<file path="config.mk">
export PLATFORM = ihp-sg13g2
export DESIGN_NAME = mac_divider_flat
export DESIGN_NICKNAME = d
export VERILOG_FILES = /design/src/rtl/mac_divider_if.sv /design/src/rtl/mac_divider.sv /design/src/flat_wrapper.sv
export SDC_FILE = /design/constraint.sdc
export NUM_CORES = 1
export LEC_CHECK = 0
export ABC_AREA = 1
export ABC_CLOCK_PERIOD_IN_PS = 5060
export CAP_MARGIN = 20
export CORE_MARGIN = 18
export CORE_UTILIZATION = 50
export CTS_BUF_LIST = sg13g2_buf_4 sg13g2_buf_8
export CTS_CLUSTER_SIZE = 5
export DETAILED_ROUTE_END_ITERATION = 12
export DONT_BUFFER_PORTS = 1
export HOLD_SLACK_MARGIN = 0.1
export PLACE_DENSITY = 0.73
export SYNTH_ARGS = -nofsm -noshare
export SYNTH_HDL_FRONTEND = slang
export SYNTH_SLANG_ARGS = --single-unit
export TNS_END_PERCENT = 20
</file>
<file path="constraint.sdc">
create_clock -name clk -period 5.06 [get_ports clk]
set_input_delay 1.012 -clock clk [delete_from_list [all_inputs] [get_ports clk]]
set_output_delay 1.012 -clock clk [all_outputs]
set_load 0.005 [all_outputs]
</file>
<file path="src/rtl/mac_divider_if.sv">
// rtl/mac_divider_if.sv - request/response handshake bundle for mac_divider
interface mac_divider_if;
  logic        in_valid;
  logic        in_ready;
  logic [15:0] dividend;
  logic [7:0]  divisor;
  logic        out_valid;
  logic        out_ready;
  logic [15:0] quotient;
  logic [7:0]  remainder;
  logic        err;

  // Requester/consumer side
  modport master (
    output in_valid, dividend, divisor, out_ready,
    input  in_ready, out_valid, quotient, remainder, err
  );

  // Divider side
  modport slave (
    input  in_valid, dividend, divisor, out_ready,
    output in_ready, out_valid, quotient, remainder, err
  );
endinterface

</file>
<file path="src/rtl/mac_divider.sv">
// rtl/mac_divider.sv - 16/8 unsigned restoring divider, one quotient bit per cycle; MAC_DIV_ZERO_ERR_EN enables divide-by-zero early exit
module mac_divider (
  input logic          clk,
  input logic          reset,
  mac_divider_if.slave bus
);

  typedef enum logic [1:0] {IDLE, BUSY, DONE} state_t;

  state_t      state;
  state_t      state_next;

  // work holds the dividend bits still to be consumed (MSB first) while the
  // quotient bits are shifted in at the bottom; after 16 steps it is the quotient
  logic [15:0] work;
  logic [7:0]  dvs;
  logic [7:0]  partial;
  logic [3:0]  step;
  logic [15:0] q_out;
  logic [7:0]  r_out;

  logic [8:0]  shifted;
  logic        fits;
  logic [7:0]  partial_next;
  logic [15:0] work_next;
  logic        early_exit;

`ifdef MAC_DIV_ZERO_ERR_EN
  logic        err_out;
  assign early_exit = (bus.divisor == 8'd0);
  assign bus.err    = err_out;
`else
  assign early_exit = 1'b0;
  assign bus.err    = 1'b0;
`endif

  assign bus.in_ready  = (state == IDLE);
  assign bus.out_valid = (state == DONE);
  assign bus.quotient  = q_out;
  assign bus.remainder = r_out;

  // One restoring step: the difference always fits in 8 bits when it is taken,
  // and with a zero divisor the truncation leaves the dividend's low byte
  always_comb begin
    shifted      = {partial, work[15]};
    fits         = (shifted >= {1'b0, dvs});
    partial_next = fits ? (shifted[7:0] - dvs) : shifted[7:0];
    work_next    = {work[14:0], fits};
  end

  // State register
  always_ff @(posedge clk or posedge reset) begin
    if (reset) state <= IDLE;
    else       state <= state_next;
  end

  // Next-state logic
  always_comb begin
    state_next = state;
    case (state)
      IDLE:    if (bus.in_valid) state_next = early_exit ? DONE : BUSY;
      BUSY:    if (step == 4'd15) state_next = DONE;
      DONE:    if (bus.out_ready) state_next = IDLE;
      default: state_next = IDLE;
    endcase
  end

  // Operand capture, iteration and result registers (results only change on entry to DONE)
  always_ff @(posedge clk or posedge reset) begin
    if (reset) begin
      work    <= '0;
      dvs     <= '0;
      partial <= '0;
      step    <= '0;
      q_out   <= '0;
      r_out   <= '0;
`ifdef MAC_DIV_ZERO_ERR_EN
      err_out <= 1'b0;
`endif
    end else begin
      case (state)
        IDLE: begin
          if (bus.in_valid) begin
            work    <= bus.dividend;
            dvs     <= bus.divisor;
            partial <= '0;
            step    <= '0;
`ifdef MAC_DIV_ZERO_ERR_EN
            if (early_exit) begin
              q_out   <= '0;
              r_out   <= '0;
              err_out <= 1'b1;
            end
`endif
          end
        end
        BUSY: begin
          work    <= work_next;
          partial <= partial_next;
          step    <= step + 4'd1;
          if (step == 4'd15) begin
            q_out   <= work_next;
            r_out   <= partial_next;
`ifdef MAC_DIV_ZERO_ERR_EN
            err_out <= 1'b0;
`endif
          end
        end
        default: ;
      endcase
    end
  end

endmodule

</file>
<file path="src/flat_wrapper.sv">
// flat-port wrapper written by rule: the top's interface ports become plain ports
module mac_divider_flat 
  (clk, reset, bus_in_valid, bus_dividend, bus_divisor, bus_out_ready, bus_in_ready, bus_out_valid, bus_quotient, bus_remainder, bus_err);
  mac_divider_if bus_i ();
  input logic clk;
  input logic reset;
  input wire logic [$bits(bus_i.in_valid)-1:0] bus_in_valid;
  input wire logic [$bits(bus_i.dividend)-1:0] bus_dividend;
  input wire logic [$bits(bus_i.divisor)-1:0] bus_divisor;
  input wire logic [$bits(bus_i.out_ready)-1:0] bus_out_ready;
  output wire logic [$bits(bus_i.in_ready)-1:0] bus_in_ready;
  output wire logic [$bits(bus_i.out_valid)-1:0] bus_out_valid;
  output wire logic [$bits(bus_i.quotient)-1:0] bus_quotient;
  output wire logic [$bits(bus_i.remainder)-1:0] bus_remainder;
  output wire logic [$bits(bus_i.err)-1:0] bus_err;
  assign bus_i.in_valid = bus_in_valid;
  assign bus_i.dividend = bus_dividend;
  assign bus_i.divisor = bus_divisor;
  assign bus_i.out_ready = bus_out_ready;
  assign bus_in_ready = bus_i.in_ready;
  assign bus_out_valid = bus_i.out_valid;
  assign bus_quotient = bus_i.quotient;
  assign bus_remainder = bus_i.remainder;
  assign bus_err = bus_i.err;
  mac_divider u_core (.clk(clk), .reset(reset), .bus(bus_i));
endmodule
</file>
* Word level (Yosys, flattened, before mapping)
Cells that the tools add are included. Widths: inputs -> output; s select.
Cells by class: $add $sub $neg 2, order comparisons 1, eq/ne operators 6, muxes and demuxes 11, reductions and logical operators 6
Operators with widths (count):
- $pmux 16 s2 | 1
- $mux 16 | 1
- $mux 8 | 2
- $pmux 8 s2 | 1
- $ge 9x8->1 | 1
- $pmux 4 s2 | 1
- $sub 8x8->8 | 1
- $mux 2 | 3
- $pmux 2 s3 | 1
- $reduce_and 2->1 | 3
- $add 4x1->4 const B | 1
- $eq 4x4->1 const B | 1
- $mux 4 | 1
- $ne 2x2->1 const B | 2
- $reduce_and 3->1 | 1
- $eq 2x1->1 const B | 1
- $eq 2x2->1 const B | 1
- $logic_not 2->1 | 1
- $ne 2x1->1 const B | 1
- $reduce_bool 2->1 | 1
Storage, ports and cells: register bits after elaboration 62, bits of input ports 28, output and inout bits 27, word-level logic and storage cells 33

* Longest topological paths before layout
depth after elaboration 3, gate-level depth with buffers 17, gate-level depth less buffers 17

* Least setup slack after synthesis
No wires, ideal clock.
path kind input -> register, start point in bus_in_valid, end point reg u_core.state[0], library setup time 128 ps, arrival 1667 ps, data required time 4932 ps, setup slack 3265 ps, stages on the path 6, path buffers 2, cell sequence o21ai_1 buf_1 nor2_1 buf_1 inv_1 o21ai_1
Between the ends: word-level cells in the longest chain between the ends 2
Ends and longest elaborated chain:
- start: declaration | RTL line flat_wrapper.sv:7 | input wire logic [$bits(bus_i.in_valid)-1:0] bus_in_valid;
- $ne 2x2->1 (no source line)
- $reduce_and 3->1 (no source line)
- end signal: assignment | RTL line mac_divider.sv:54 | else state <= state_next;
- end: declaration | RTL line mac_divider.sv:10 | state_t state;
Every way passes these cells. A chain may end at the register's enable or synchronous reset.

==> reports/qor.yml <==
status:
  status: "finished with violations"
  failed_checks: "max-fanout violations"
logic_synthesis:
  syn-num-nets: 357
  ys_top_cells_by_area: "dfrbpq_1 (57%), nand2_1 (11%), o21ai_1 (5.3%), inv_1 (3.7%), a21oi_1 (3.6%)"
  yosysUniqueCellTypes: 24
  synth.most_common_cell: "nand2_1"
  synth-seq-cells: 62
  synth_ff_type: "dfrbpq_1"
  syn_avg_cell_area_um2: 16.09
  syn_area_mm2: 0.005293
  yosysWarningCount: 1
  synth_cells: 329
  yosys.area.top_type: "dfrbpq_1"
  ys_top_cells_by_count: "nand2_1 (77), dfrbpq_1 (62), inv_1 (36)"
  synth_top_area_share: 0.5739
  yosysSeqAreaShare: 0.5739
clock_network:
  ctsHtreeMaxLevel: 4
  cts_made_buffers: 17
  cts_setup_buffers: 0
  clk_path_buf_depth: 2
  post_cts_resized: 0
  cts.sinks: 62
  ctsHoldBuffers: 0
  insertion_delay_ns: 0.32
  clkTransAtPathRegs_ns: 0.03
  cts_root_buf: "buf_4"
  cts_tree: "built"
power:
  vdd_drop_max_mv: 2.893
  leakage_nw: 299.0
  power.density_mw_per_mm2: 354.4
sta:
  finalCritPeriodShare: 0.3507
  finClkSkew_ns: 0.002365
  fin_tns_setup_ns: 0
  whs_ns: 0.2908
  relSlewSlack: 0.8599
  tightest_slew_ns: 0.3513
  finalSetupViolCount: 0
  max_freq_ghz: 0.5634
  hold_viol: 0
  timing.final.crit_period_ns: 1.775
  slew_violations: 0
  rsz0062_at_grt: "false"
  drv_fanout: 1
drt:
  wl_per_cell_um: 24.35
  drc: 0
  first_pass_iters: 4
  ant_nets: 0
  drt_wl_total_mm: 8.815
  vias_per_cell: 5.881
  num_vias: 2129
  drt-initial-drc-count: 111
grt:
  grt_start_max_net_pins: 17
  grt_pass1_vias: 2319
  overflow: 0
  antenna_found_initial: 0
  grt_pass1_wl_mm: 14.64
  track_usage: 0.06804
finish:
  fin_cells: 362
  syn_to_final_growth_pct: 9.462
  multiInputGateArea_mm2: 0.001911
  drive_above_1_share: 0.09669
  register_area_mm2: 0.003037
  n_fill_cell: 539
  finalInstanceArea_mm2: 0.005793
  diodes: 0
  final_util: 0.5766
  nNetsFinal: 390
die:
  dieHeight_um: 138.9
  initial_core_util: 0.5267
  coreArea_mm2: 0.01005
  num_tap_cells: 0
  num_rows: 26
  die_w_um: 138.9
  io_pins: 55
  die_area_mm2: 0.01929
place:
  place.gp.congestion: 0.4904
  place_area_mm2: 0.005391
  place_hpwl_mm: 6.887
  numPortBuffers: 0
  place_inst: 343
worst_setup_path:
  worstPathCellList: "inv_1, buf_1, buf_1, buf_1, buf_1"
  cpMostUsedCell: "buf_1"
  max_stage_delay_ns: 0.24
  required_ns: 5.20
  crit_type: "input port to async pin"
  arrival_ns: 1.92
  crit_path_top_delay_cell: "buf_1"
  cp_top_family: "buffers and inverters"
  critPathBufInv: 5
  endpoint_kind: "async pin"
  cp_max_fo: 8
  cp-start-kind: "input port"
run:
  maxCapViolCount: 0
hold_path:
  hold_class: "register to register"
## cell usage in the layout (no fill, tap or decap)
| cell type | instances |
|---|---|
| nand2_1 | 77 |
| dfrbpq_1 | 62 |
| inv_1 | 38 |
| o21ai_1 | 31 |
| buf_1 | 29 |
| a21oi_1 | 21 |
| nand3_1 | 17 |
| buf_8 | 16 |
| a22oi_1 | 15 |
| nor2_1 | 12 |
| xnor2_1 | 9 |
| nand2_2 | 8 |
| nand2b_2 | 5 |
| nor3_1 | 5 |
| nand2b_1 | 4 |
| inv_4 | 2 |
| nor2_2 | 2 |
| mux2_1 | 2 |
| inv_2 | 1 |
| nor2b_1 | 1 |
| xor2_1 | 1 |
| and2_1 | 1 |
| nand3b_1 | 1 |
| tielo | 1 |
| buf_4 | 1 |
## logic make-up after synthesis
group / Yosys count / share of synthesized area
AOI/OAI and AO/OA: 67 / 0.1199
xor gates and xnor gates: 10 / 0.02743
buffers and inverters: 54 / 0.06377
DFF: 62 / 0.5739
muxes: 2 / 0.006857
other: 1 / 0.001371
and+or+nand+nor: 133 / 0.2067
## registers in the layout (all words and copies together), names as in the netlist
name and count:
u_core.step 4, u_core.work 16, u_core.dvs 8, u_core.state 2
u_core.partial 8, u_core.bus.remainder 8, u_core.bus.quotient 16
## worst register-to-register path: cells and delay by family (launching register included)
family | cells | stage delay [ns]
simple gates | 13 | 0.83
buf+inv | 3 | 0.36
compound gates | 2 | 0.21
flops | 1 | 0.20
## worst paths after layout
kind	from	end	slack (ns)	cells after the start
setup reg to reg	u_core.dvs[0]	u_core.partial[6]	3.35	18
max in group clk	u_core.dvs[0]	u_core.partial[6]	3.35	18
setup / recovery	reset	u_core.partial[5]	3.29	5
hold / removal	u_core.step[1]	u_core.step[1]	0.29	2
hold reg to reg	u_core.step[1]	u_core.step[1]	0.29	2
min in group asynchronous	reset	u_core.work[4]	0.90	1
## area by class of cell
cell class,count,share of cell area
flip-flops and latches,62,0.5243
clock buffers,17,0.06765
inverters,39,0.03884
clock inverters,2,0.001879
multi-input cells,212,0.3298
repair buffers,29,0.03633
tie cells,1,0.001253
## routing by layer
layer | vias to the layer above | global-route usage | wire length, µm
Metal1 | 1176 | - | -
Metal2 | 928 | 0.1720 | 4806
Metal3 | 25 | 0.1053 | 3842
Metal4 | 0 | 0.003634 | 166
Metal5 | - | 0 | 0
## report_power, final
group | total (mW) | switching, mW | internal, mW
sequential | 1.09 | 0.0951 | 0.992
combinational | 0.597 | 0.356 | 0.242
clock | 0.369 | 0.130 | 0.238
## metrics by stage
stage               setup WS (ns)  power, mW
finish                      3.285      2.053
global placement            2.982      1.672
floorplan                   2.753      1.544
CTS                         3.274      2.068
detailed placement          2.953      1.692
global route                3.140      2.200
Power figures use the tool's default switching activity.
